--- src/rtl/shift_p_decoder16.sv ---
// Grant side of the 16-entry rotating-priority select path: pending mask, rotation base and 2-deep grant FIFO.
// Optional macro SHIFT_P_DEC_STALL_CNT_EN adds a saturating stall_cnt output.
module shift_p_decoder16 (
  input  logic        clk,
  input  logic        rst_n,
  input  logic [0:15] req_set,
  output logic [0:15] pending,
  output logic [3:0]  shift_base,
  input  logic [3:0]  sel_idx,
  input  logic        sel_valid,
  output logic        sel_ready,
  output logic [0:15] grant_onehot,
  output logic [3:0]  grant_idx,
  output logic        grant_valid,
  input  logic        grant_ready,
`ifdef SHIFT_P_DEC_STALL_CNT_EN
  output logic [7:0]  stall_cnt,
`endif
  output logic        err_stale
);

  logic [1:0]  count;
  logic [0:15] head_oh, tail_oh;
  logic [3:0]  head_idx, tail_idx;
  logic [0:15] sel_oh;
  logic [0:15] clr;
  logic        accept, pop;

  always_comb begin
    sel_oh = '0;
    sel_oh[sel_idx] = 1'b1;
  end

  assign sel_ready   = (count != 2'd2);
  assign grant_valid = (count != 2'd0);
  assign accept      = sel_valid & sel_ready;
  assign pop         = grant_valid & grant_ready;
  assign clr         = accept ? sel_oh : '0;

  // Head is gated so an empty FIFO always presents zeros.
  assign grant_onehot = grant_valid ? head_oh  : '0;
  assign grant_idx    = grant_valid ? head_idx : 4'd0;

  always_ff @(posedge clk) begin
    if (!rst_n) begin
      pending    <= '0;
      shift_base <= 4'd0;
      err_stale  <= 1'b0;
      count      <= 2'd0;
      head_oh    <= '0;
      head_idx   <= 4'd0;
      tail_oh    <= '0;
      tail_idx   <= 4'd0;
    end else begin
      // Set wins over clear when both hit the same bit.
      pending <= (pending & ~clr) | req_set;
      if (accept) begin
        shift_base <= sel_idx + 4'd1;
        if (!pending[sel_idx])
          err_stale <= 1'b1;
      end
      case ({accept, pop})
        2'b10: begin
          if (count == 2'd0) begin
            head_oh  <= sel_oh;
            head_idx <= sel_idx;
          end else begin
            tail_oh  <= sel_oh;
            tail_idx <= sel_idx;
          end
          count <= count + 2'd1;
        end
        2'b01: begin
          head_oh  <= tail_oh;
          head_idx <= tail_idx;
          count    <= count - 2'd1;
        end
        2'b11: begin
          if (count == 2'd1) begin
            head_oh  <= sel_oh;
            head_idx <= sel_idx;
          end else begin
            head_oh  <= tail_oh;
            head_idx <= tail_idx;
            tail_oh  <= sel_oh;
            tail_idx <= sel_idx;
          end
        end
        default: ;
      endcase
    end
  end

`ifdef SHIFT_P_DEC_STALL_CNT_EN
  always_ff @(posedge clk) begin
    if (!rst_n)
      stall_cnt <= 8'd0;
    else if (grant_valid && !grant_ready && stall_cnt != 8'hFF)
      stall_cnt <= stall_cnt + 8'd1;
  end
`endif

endmodule
--- config.mk ---
export PLATFORM = asap7
export DESIGN_NAME = shift_p_decoder16
export DESIGN_NICKNAME = d
export VERILOG_FILES = /design/src/rtl/shift_p_decoder16.sv
export SDC_FILE = /design/constraint.sdc
export NUM_CORES = 1
export LEC_CHECK = 0
export BUFFER_PORTS_ARGS = -buffer_cell BUFx2_ASAP7_75t_R
export CORE_UTILIZATION = 35
export CORNER = WC
export CTS_BUF_LIST = BUFx4_ASAP7_75t_R BUFx8_ASAP7_75t_R BUFx16f_ASAP7_75t_R
export CTS_CLUSTER_DIAMETER = 10
export DETAILED_ROUTE_END_ITERATION = 12
export HOLD_SLACK_MARGIN = 10.0
export PLACE_DENSITY_LB_ADDON = 0.1
export SLEW_MARGIN = 20
export SYNTH_ARGS = -nofsm -noshare
export SYNTH_HDL_FRONTEND = slang
export SYNTH_SLANG_ARGS = --single-unit
--- constraint.sdc ---
# times in ps, capacitances in fF
create_clock -name clk -period 590 [get_ports clk]
set_input_delay 29.5 -clock clk [delete_from_list [all_inputs] [get_ports clk]]
set_output_delay 29.5 -clock clk [all_outputs]
set_load 1 [all_outputs]
* Word level (Yosys, flattened, before mapping)
Cells that the tools add are included.
Cells by class: $lt $le $gt $ge 2, multiplexer cells 21, bitwise logic cells 7, reduce and logical (&&, ||, !) cells 9, eq/ne operators 8, add/subtract/negate cells 3
Operator list (number):
- two-way mux 16 bit | 6
- one-hot mux 16 bit (3 select lines) | 1
- one-hot mux 16 bit (2 select lines) | 1
- two-way mux 4 bit | 5
- bitwise AND 16 bit | 1
- inverter 16 bit | 1
- bitwise OR 16 bit | 1
- one-hot mux 4 bit (3 select lines) | 1
- != test 2 bit, second input constant | 4
- one-hot mux 4 bit (2 select lines) | 1
- nonzero test 2 bit | 3
- >= comparator 5 bit, second input constant | 1
- < comparator 5 x 1 -> 1 bit, second input constant | 1
- inverter 4 -> 5 bit | 1
- adder 4 x 1 -> 4 bit, second input constant | 1
- binary-select mux 1 bit (select 4 bit) | 1
- demux 1 bit (select 4 bit) | 1
- equality test 2 x 1 -> 1 bit, second input constant | 2
- equality test 2 bit, second input constant | 2
- one-hot mux 2 bit (2 select lines) | 1
- AND reduction 2 bit | 2
- two-way mux 1 bit | 3
- AND reduction 3 bit | 1
- nonzero test 3 bit | 1
- 6 further kinds | 7
Storage, ports and cells: flip-flop bits (word level) 63, logic and storage cells 58

* Logic depth before layout (Yosys ltp)
Gate-level depths: netlist (run 1).
depth in word-level cells 9, mapped depth 9, depth with buffers taken out 5

* Least setup slack after synthesis (run 1)
Ideal clock, no wire load.
kind flip-flop to flip-flop, start point reg count[0], end point reg head_oh[11] (netlist bit), setup time 26.8 ps, arrival time 348.5 ps, clock period less this slack 375.4 ps, setup slack 214.6 ps, cell stages (with the launch flop) 10, path through DFFHQNx1 BUFx6f OA21x2 OR2x2 BUFx6f BUFx12f NOR2x1 AO21x1 OA211x2 BUFx6f
On the way: word-level cells in the longest chain between the ends 5, elaborated cells on any way between the ends 14
RTL lines:
- start: declaration | RTL line 22 | logic [1:0] count;
- start signal: assignment | RTL line 71 | count <= count + 2'd1;
- start signal: assignment | RTL line 76 | count <= count - 2'd1;
- != test 2 bit or nonzero test 2 bit (tied branches) | RTL line 34, 35
- bitwise AND 1 bit (on tied branches) | RTL line 36, 37
- equality test 2 bit or equality test 2 x 1 -> 1 bit (tied branches) | RTL line 62 | case ({accept, pop})
- != test 2 bit (no line) or nonzero test 3 bit (tied branches)
- AND reduction 2 bit (no line)
- end signal: assignment | RTL line 65 | head_oh <= sel_oh;
- end signal: assignment | RTL line 74 | head_oh <= tail_oh;
- end signal: assignment | RTL line 80 | head_oh <= sel_oh;
- end: declaration | RTL line 23 | logic [0:15] head_oh, tail_oh;
Several ways; a longest one is shown, not always the timed one. A chain may end at the register's enable or synchronous reset.

* Final worst setup path (run 1)
start point reg count[0], end point out grant_idx[2]
On the way: word-level cells in the longest chain between the ends 2
RTL lines:
- nonzero test 2 bit | RTL line 35 | assign grant_valid = (count != 2'd0);
- two-way mux 4 bit | RTL line 42 | assign grant_idx = grant_valid ? head_idx : 4'd0;
- end: declaration | RTL line 13 | output logic [3:0] grant_idx,
No other way between the ends.

==> impl_results.md, run 1 <==
* Buf+Inv Stages, Crit Path at 2
* Reg2reg path depth at 5
* Reg clk slew, reported paths at 31 ps
* Area contributors post-synth: DFFHQNx1 36%, OA211x2 11%, NAND2x1 8.1%
* Vias at 3450
* Commonest cells in the netlist: 63 x DFFHQNx1, 49 x OA211x2, 47 x NAND2x1, 38 x BUFx2, 36 x NOR2x1
* Root Driver: BUFx4
* TritonCTS buffer count at 9
* Layout Nets at 483
* Gate count of the mapped netlist at 399
* Nature of the critical path endpoint: primary output
* Fin crit share at 82.9%
* Cell area power density at 4270 mW/mm2
* Core Rows at 44
* Switching share of power at 27.1%
* Die area at 196 um2
* Status: complete, no violations
* Worst slack at placement at 146 ps
* Count leader, synth: DFFHQNx1
* Remaining Overflow, GRT at 0
* Most common flop cell mapped by yosys: DFFHQNx1
* Final WS setup at 101 ps
* CTS Sinks at 63
* Initial DRC Count at 109
* Headroom to the max-slew limit at 33.7%
* First-pass GRT wire length at 1660 um
* DP Wirelength at 739 um
* Post-route DRC violation count at 0
* Flop-to-flop setup slack at 139 ps
* FF+latch count, synth at 63
* Crit-path most repeated cell: BUFx2
* Post-DR wirelength/cell at 1.89 um
* Slew @ Worst Pin at 212 ps
* Worst endpoint required time at 561 ps
* FILL cells at 750
* CP max-delay cell: DFFHQNx1
* Worst reg2reg path startpoint: count[0]$_SDFFE_PN0P_
* Wire length on M2 at 473 um
* Placeable Area at 142 um2
* Max Slew Vio Count at 0
* Setup bufs post-CTS at 0
* Placer Congestion at 0.533
* Leak at 672 nW
* # port buffers at 66
* Worst-path fanout max at 20
* Antenna diodes at 0
* RR Endpoint: head_oh[10]$_SDFFE_PN0P_
* Fin. Hold Viols at 0
* Mapped Area at 50.5 um2
* IR drop worst, VDD at 1.28 mV
* CP cell instances: AND2x4, BUFx2, NOR2x1, BUFx2
* DRT Pass-1 Iters at 3
* Post-synthesis sequential area ratio at 36.4%
* Width of the chip at 14.0 um
* Die Ht at 14.0 um
* Synthesized net count at 423
* Crit start category: register
* Largest area contributor in the netlist: DFFHQNx1
* CP arrival at 460 ps
* Simple-gate portion of the synthesized area at 21.8%
* Share of layout cells above drive strength 1 at 48.3%
* Setup TNS at 0 ps
* Later-pin clock latency in the skew report at 92 ps
* M3 WL post-DR at 468 um
* Crit Path Category: register to primary output
* H-tree levels at 3
* Detail Route Antenna Nets at 0
* Max clock buf depth at 2
* Largest family of logic cells by synthesized area: compound AO/OA/AOI/OAI gates
* Hold Crit Depth at 4
* I/O pin count at 67
* Fin Hold WS at 22.0 ps
* Syn_area_per_cell at 0.127 um2
* Largest net degree at the start of global routing at 41
* Worst hold start: grant_ready
* Async SR Flop Fraction at 0%
* Total GRT Usage at 6.82%
* WHS Endpoint: count[1]$_SDFFE_PN0P_
* Post-synthesis xor/xnor area fraction at 0.635%
* RSZ-0062 raised after global routing: false
* Layout area overhead at 13.2%
* Clock power share at 32.2%
* Post-Route WL at 1040 um
* Sw Pwr at 0.0660 mW
* Worst Hold Class: primary input to register
* Clock Skew at 5.07 ps
* CP peak stage delay at 133 ps
* Kind of cell adding the most delay to the critical path: flip-flops
* Compound-Gate Fraction of Synth Area at 26.9%
* Top cell type's share of synthesized area at 36.4%
* Synth cell types at 27
* M4 wire length at 61 um
* Ys Warns at 1
* Via density at 6.25
* Sequential Power Share at 47.3%
* Internal power at 0.177 mW
* TritonCTS clock tree: done
* Initial Utilization at 35.6%
* Max-cap viol count at 0
* Endpoints failing setup at 0
* FMAX at 2040 MHz
* Post-synthesis adder-cell area fraction at 0%
* Vias in the first global route at 3406
* Combinational power share at 20.5%
* Tmin final at 489 ps
==> timing repair <==
action | in CTS | in global routing
hold endpoints to repair | 19 | 1
resized for setup | 0 | 0
hold buffers | 35 | 1
==> flip-flops by register name, summed over array words and instances (netlist names) <==
name        cells
head_oh        16
tail_oh        16
err_stale       1
shift_base      4
tail_idx        4
count           2
head_idx        4
pending        16
==> cells by family (layout without fill, tap and decap cells) <==
logic type	after synthesis	in the layout
xor+xnor	2	2
flops	63	63
buf+inv	91	156
simple gates	124	124
compound gates	119	119
==> worst max-delay path by stage <==
stage,from,end,slack (ps),cells past startpoint
finish,count[0]$_SDFFE_PN0P_,grant_idx[2],101,4
global route,count[0]$_SDFFE_PN0P_,grant_idx[2],73,4
CTS,count[0]$_SDFFE_PN0P_,grant_idx[2],91,4
detailed placement,count[0]$_SDFFE_PN0P_,head_oh[7]$_SDFFE_PN0P_,146,5
global placement,count[0]$_SDFFE_PN0P_,head_oh[10]$_SDFFE_PN0P_,152,5
floorplan,count[0]$_SDFFE_PN0P_,head_oh[11]$_SDFFE_PN0P_,215,9
==> metal layers <==
layer / part of all wire, % / global-route usage, %
M2: 45 / 15.6
M3: 45 / 12.3
M4: 5.9 / 2.68
M5: 3.7 / 2.99
M6: 0 / 0
M7: 0 / 0
==> through the flow <==
stage	total power [mW]	std cells	util (%)	instance area (um2)
2_1_floorplan	0.162	399	-	50.5
3_3_place_gp	0.166	498	37.0	52.4
3_5_place_dp	0.166	498	37.0	52.4
4_1_cts	0.245	549	40.1	56.9
5_1_grt	0.253	552	40.3	57.1
6_report	0.244	552	40.3	57.1
==> worst reg2reg max path, stage delays in order (launching register included) <==
cell	delay, ps
DFFHQNx1	133
OA21x2	62
OR2x2	109
NOR2x1	53
AO21x1	41
OA211x2	49
==> cells in the final DEF, fill, tap and decap left out <==
cell	Yosys	layout
AND5x1	1	1
BUFx4f	4	1
XNOR2x2	2	2
INVx2	1	1
AOI21x1	19	19
NAND2x1	47	47
BUFx4	0	10
INVx4	1	1
OAI21x1	3	3
AND2x4	1	1
AOI211x1	8	8
AND2x2	19	19
OR2x2	1	1
AO32x1	1	1
OA21x2	24	24
OA211x2	49	49
NAND2x2	1	1
INVx3	0	2
BUFx3	5	2
BUFx2	38	106
OR4x1	2	2
OR3x1	4	4
AND3x1	12	12
NOR2x1	36	36
AO21x1	15	15
BUFx8	0	4
INVx1	29	29
DFFHQNx1	63	63
==> layout make-up <==
type,instances,area (um2),area share (%)
multi-input cells,245,24.9,43.6
clock inverters,2,0.146,0.255
inverters,31,1.41,2.48
repair buffers,109,8.02,14.0
well taps,88,2.57,4.49
clock buffers,14,1.72,3.01
flip-flops and latches,63,18.4,32.2
==> power by group through the flow <==
stage / registers (mW) / clock network [mW] / logic (mW)
6_report: 0.115 / 0.0785 / 0.0499
5_1_grt: 0.116 / 0.0838 / 0.0532
4_1_cts: 0.115 / 0.0798 / 0.0500
3_5_place_dp: 0.119 / 0 / 0.0468
3_3_place_gp: 0.119 / 0 / 0.0467
2_1_floorplan: 0.118 / 0 / 0.0445
(Power assumes the default switching activity.)
==> inputs of run 2 (changes only) <==
- clock period: 590 -> 449 ps (I/O delays scaled with it)
==> impl_results.md, run 2 (synthesis results as in run 1) <==
* Crit start category: register
* Clock power share at 26.8% (-5.4 points)
* Status: complete, no violations
* Fin. Hold Viols at 0 (unchanged)
* Root Driver: BUFx4
* Setup TNS at 0 ps (unchanged)
* Leading cell types in the layout, fill and taps excluded: 114 x BUFx2, 63 x DFFHQNx1, 49 x OA211x2
* Headroom to the max-slew limit at 58.0% (+24 points)
* Share of layout cells above drive strength 1 at 49.2% (+0.88 points)
* Post-DR wirelength/cell at 1.88 um (-0.58%)
* Max-cap viol count at 0 (unchanged)
* Leak at 676 nW (+0.58%)
* IR drop worst, VDD at 1.31 mV (+1.9%)
* Placer Congestion at 0.527 (-1.2%)
* RSZ-0062 raised after global routing: false
* Flop-to-flop setup slack at 28 ps (-110 ps)
* Later-pin clock latency in the skew report at 91 ps (about the same)
* Remaining Overflow, GRT at 0 (unchanged)
* Die area at 196 um2 (unchanged)
* Post-route DRC violation count at 0 (unchanged)
* Endpoints failing setup at 0 (unchanged)
* I/O pin count at 67 (unchanged)
* Initial DRC Count at 84 (-23%)
* Worst-path fanout max at 21 (+5.0%)
* Most common cell after layout, fill and taps aside: BUFx2
* M4 wire length at 70 um (+15%)
* Multi-input gate area at 24.9 um2 (unchanged)
* Post-CTS sizing at 0 (unchanged)
* Combinational power share at 22.4% (+1.9 points)
* Detail Route Antenna Nets at 0 (unchanged)
* Fin crit share at 93.7%
* Wire length on M2 at 473 um (unchanged)
* Max clock buf depth at 2 (unchanged)
* Cell area power density at 5190 mW/mm2 (+22%)
* Total GRT Usage at 6.86% (+0.039 points)
* Core Rows at 44 (unchanged)
* Die Ht at 14.0 um (unchanged)
* Worst Hold Class: primary input to register
* DRT Pass-1 Iters at 4 (+1)
* Post-Route WL at 1050 um (+0.86%)
* Crit Path Category: register to register
* Slew @ Worst Pin at 134 ps (-77.7 ps)
* H-tree levels at 3 (unchanged)
* Total power at 0.298 mW (+22%)
* CTS Sinks at 63 (unchanged)
* Largest net degree at the start of global routing at 41 (unchanged)
* FILL cells at 792 (+5.6%)
* DP Wirelength at 757 um (+2.4%)
* Layout Nets at 492 (+1.9%)
* FMAX at 2380 MHz
* Nature of the critical path endpoint: register
* Vias at 3532 (+2.4%)
* Layout area overhead at 13.7%
* Via density at 6.31 (+0.91%)
* Antenna diodes at 0 (unchanged)
* TritonCTS buffer count at 9 (unchanged)
* Worst endpoint required time at 512 ps (-48 ps)
* Sequential Power Share at 50.7% (+3.4 points)
* Clock Skew at 5.88 ps (+0.811 ps)
* Vias in the first global route at 3424 (+0.53%)
* Initial Utilization at 35.6% (unchanged)
* Sw Pwr at 0.0860 mW (+30%)
* M3 WL post-DR at 468 um (unchanged)
* # port buffers at 66 (unchanged)
* FF+latch area at 18.4 um2 (unchanged)
* Placeable Area at 142 um2 (unchanged)
* Width of the chip at 14.0 um (unchanged)
* Max Slew Vio Count at 0 (unchanged)
* Switching share of power at 28.9% (+1.8 points)
* TritonCTS clock tree: done
* Internal power at 0.211 mW (+19%)
* First-pass GRT wire length at 1690 um (+1.8%)
* Fin Hold WS at 18.3 ps (-3.73 ps)
* Regs by FF count: head_oh x16, pending x16, tail_oh x16
* Reg clk slew, reported paths at 30 ps (about the same)
* CP arrival at 484 ps (+24 ps)
* Tmin final at 421 ps
run 2: cell count changes in the layout (fill, tap and decap cells not counted), sizes merged:
cell	before	now
BUF	123	128
INV	33	36
run 2: final cells by class:
cell class	count	share of cell area, %
sequential	63	32.0
inverter	31	2.46
timing repair buffer	118	15.3
clock buffer	10	1.78
clock inverter	5	0.534
tap	88	4.47
multi-input combinational	245	43.4
run 2: final timing paths:
kind / from / end / depth (start not counted)
setup / recovery: count[1]$_SDFFE_PN0P_ / head_oh[8]$_SDFFE_PN0P_ / 5
hold / removal: grant_ready / count[1]$_SDFFE_PN0P_ / 4
setup reg to reg: count[1]$_SDFFE_PN0P_ / head_oh[8]$_SDFFE_PN0P_ / 5
hold reg to reg: head_oh[3]$_SDFFE_PN0P_ / head_oh[3]$_SDFFE_PN0P_ / 1
run 2: metrics by stage:
step	std cells	util [%]	setup slack [ps]	instance area, um2
2_1_floorplan	399	-	73.6	50.5
3_5_place_dp	504	37.4	68.1	53.1
6_report	560	40.5	28.4	57.4
3_3_place_gp	504	37.4	72.6	53.1
4_1_cts	559	40.4	21.0	57.3
5_1_grt	560	40.5	6.82	57.4
run 2: timing repair:
item	CTS	global route
hold buffers	41	1
endpoints found under the setup margin	17	0
setup buffers	0	0
endpoints found under the hold margin	22	1
run 2: power by group through the flow:
stage / logic [mW] / clock network [mW] / registers (mW)
after floorplan: 0.0583 / 0 / 0.155
after global placement: 0.0626 / 0 / 0.156
after detailed placement: 0.0628 / 0 / 0.156
after CTS: 0.0676 / 0.0813 / 0.151
after global routing: 0.0712 / 0.0866 / 0.152
final: 0.0668 / 0.0799 / 0.151
run 2: per-layer routing:
metal | track usage [%] | vias to the layer above | share of wire, %
M1 | - | 1447 | -
M2 | 15.6 | 1888 | 45
M3 | 12.7 | 158 | 45
M4 | 2.58 | 39 | 6.7
M5 | 2.76 | 0 | 3.7
M6 | 0 | 0 | 0
M7 | 0 | - | 0
run 2: worst max-delay path, stage by stage, from the launching register on:
cell	delay, ps
DFFHQNx1	111
AND2x4	77
INVx4	23
AO21x1	70
OA211x2	86
AOI211x1	22
==> inputs of run 3 (changes only) <==
- PLACE_DENSITY_LB_ADDON: 0.1 -> default
==> impl_results.md, run 3 (synthesis results as in run 1) <==
* Reg clk slew, reported paths at 31 ps (about the same)
* Via density at 6.25 (-0.86%)
* Width of the chip at 14.0 um (unchanged)
* CP peak stage delay at 104 ps (-8 ps)
* Clock Skew at 5.20 ps (-0.689 ps)
* Detail Route Antenna Nets at 0 (unchanged)
* Routing usage on M2 at 15.2% (-0.32 points)
* Worst-path fanout max at 14 (-33%)
* Crit. path cell count at 7 (+2)
* Fin. Hold Viols at 0 (unchanged)
* RSZ-0062 raised after global routing: false
* Post-DR wirelength/cell at 1.78 um (-5.1%)
* Status: complete, no violations
* Slew @ Worst Pin at 172 ps (+37.6 ps)
* H-tree levels at 3 (unchanged)
* Die Ht at 14.0 um (unchanged)
* M3 usage at 12.4% (-0.38 points)
* Post-Route WL at 1010 um (-4.1%)
* Layout Nets at 498 (+1.2%)
* Share of layout cells above drive strength 1 at 49.8% (+0.64 points)
* Worst reg2reg path startpoint: count[0]$_SDFFE_PN0P_
* Regs by FF count: head_oh x16, pending x16, tail_oh x16
* Max Slew Vio Count at 0 (unchanged)
* Vias at 3539 (+0.20%)
* IR drop worst, VDD at 1.57 mV (+20%)
* DP Wirelength at 735 um (-2.9%)
* TritonCTS buffer count at 9 (unchanged)
* CP cell instances: BUFx2, NAND2x2, AND2x2, BUFx3, AOI21x1, OA21x2, BUFx2
* M4 usage at 1.93% (-0.65 points)
* Worst Setup SP: count[0]$_SDFFE_PN0P_
* Crit path capture: pending[0]$_SDFF_PN0_
* Tmin final at 409 ps (-11.3 ps)
* Crit start category: register
* DRT Pass-1 Iters at 3 (-1)
* Worst endpoint required time at 536 ps (+24 ps)
* Total GRT Usage at 6.57% (-0.29 points)
* Root Driver: BUFx4
* Placeable Area at 142 um2 (unchanged)
* Max clock buf depth at 2 (unchanged)
* CP max-delay cell: DFFHQNx1
* FMAX at 2440 MHz (+2.7%)
* Placed inst area at 52.9 um2 (-0.36%)
* Vias in the first global route at 3426 (+0.058%)
* Kind of cell adding the most delay to the critical path: buffers and inverters
* Placed insts at 501 (-0.60%)
* Antenna diodes at 0 (unchanged)
* Headroom to the max-slew limit at 46.3% (-12 points)
* Reg2reg path depth at 7 (+2)
* Initial DRC Count at 81 (-3.6%)
* Crit Path Category: register to register
* Worst Hold Class: primary input to register
* # port buffers at 66 (unchanged)
* Max-cap viol count at 0 (unchanged)
* Busiest grt layer: M2
* CTS Sinks at 63 (unchanged)
* RR Endpoint: pending[0]$_SDFF_PN0_
* Post-route cell area at 58.3 um2 (+1.6%)
* Buf+Inv Stages, Crit Path at 3 (+2)
* Later-pin clock latency in the skew report at 89 ps (-2 ps)
* Nature of the critical path endpoint: register
* Finished Layout Cells at 566 (+1.1%)
* Crit-path most repeated cell: BUFx2
* Largest net degree at the start of global routing at 41 (unchanged)
* Fin crit share at 91.2% (-2.5 points)
* Setup TNS at 0 ps (unchanged)
* Placer Congestion at 0.533 (+1.2%)
* Leading cell types in the layout, fill and taps excluded: 117 x BUFx2, 63 x DFFHQNx1, 49 x OA211x2
* Cell area power density at 5460 mW/mm2 (+5.2%)
* TritonCTS clock tree: done
* Post-route DRC violation count at 0 (unchanged)
* Leak at 695 nW (+2.9%)
* Endpoints failing setup at 0 (unchanged)
* I/O pin count at 67 (unchanged)
* Core Rows at 44 (unchanged)
* Fin Hold WS at 19.6 ps (+1.25 ps)
* Most common cell after layout, fill and taps aside: BUFx2
* Remaining Overflow, GRT at 0 (unchanged)
* CP arrival at 496 ps (+12 ps)
* Flop-to-flop setup slack at 40 ps (+11 ps)
* Die area at 196 um2 (unchanged)
* Layout area overhead at 15.5%
* Initial Utilization at 35.6% (unchanged)
* First-pass GRT wire length at 1640 um (-3.0%)
==> run 3: power breakdown <==
part	switching (mW)	internal, mW
clock	0.0462	0.0533
sequential	0.00791	0.143
combinational	0.0319	0.0353
==> run 3: how the worst min path moves through the flow <==
stage                start                endpoint  slack [ps]  cells after the start
6_report       grant_ready   count[1]$_SDFFE_PN0P_          20                      4
4_1_cts        grant_ready   count[1]$_SDFFE_PN0P_          17                      4
2_1_floorplan  req_set[10]  pending[10]$_SDFF_PN0_          40                      1
3_5_place_dp    req_set[2]   pending[2]$_SDFF_PN0_          66                      2
5_1_grt        req_set[13]  pending[13]$_SDFF_PN0_          16                      4
3_3_place_gp    req_set[9]   pending[9]$_SDFF_PN0_          65                      2
==> run 3: per-stage QoR <==
stage	util, %	total power, mW	setup WS, ps
6_report	41.1	0.318	39.7
5_1_grt	41.1	0.329	13.3
2_1_floorplan	-	0.213	73.6
3_5_place_dp	37.3	0.218	64.2
3_3_place_gp	37.3	0.217	71.1
4_1_cts	41.1	0.321	0.594
==> run 3: routing by layer <==
layer	share of wire (%)	wire length [um]	vias to the layer above
M2	44	442	1891
M4	7.0	71	41
M3	45	456	146
M5	3.5	35	2
M1	-	-	1459
M7	0	0	-
M6	0.20	2	0
==> run 3: worst register-to-register path: stages (launching register included) <==
cell and delay [ps]:
DFFHQNx1 104, BUFx2 58, NAND2x2 26, AND2x2 50, BUFx3 67, AOI21x1 35, OA21x2 41, BUFx2 28
==> run 3: final cells by class <==
| type | instances | area [um2] |
|---|---|---|
| clock inverters | 2 | 0.146 |
| fillers | 769 | 83.5 |
| flip-flops and latches | 63 | 18.4 |
| repair buffers | 124 | 9.29 |
| inverters | 31 | 1.41 |
| multi-input cells | 245 | 24.9 |
| well taps | 88 | 2.57 |
| clock buffers | 13 | 1.62 |
==> run 3: what timing repair did <==
action | in CTS | in global routing
gates resized for setup | 0 | 1
hold endpoints to repair | 21 | 0
hold buffers | 50 | 0
endpoints found under the setup margin | 0 | 20
setup buffers | 0 | 0
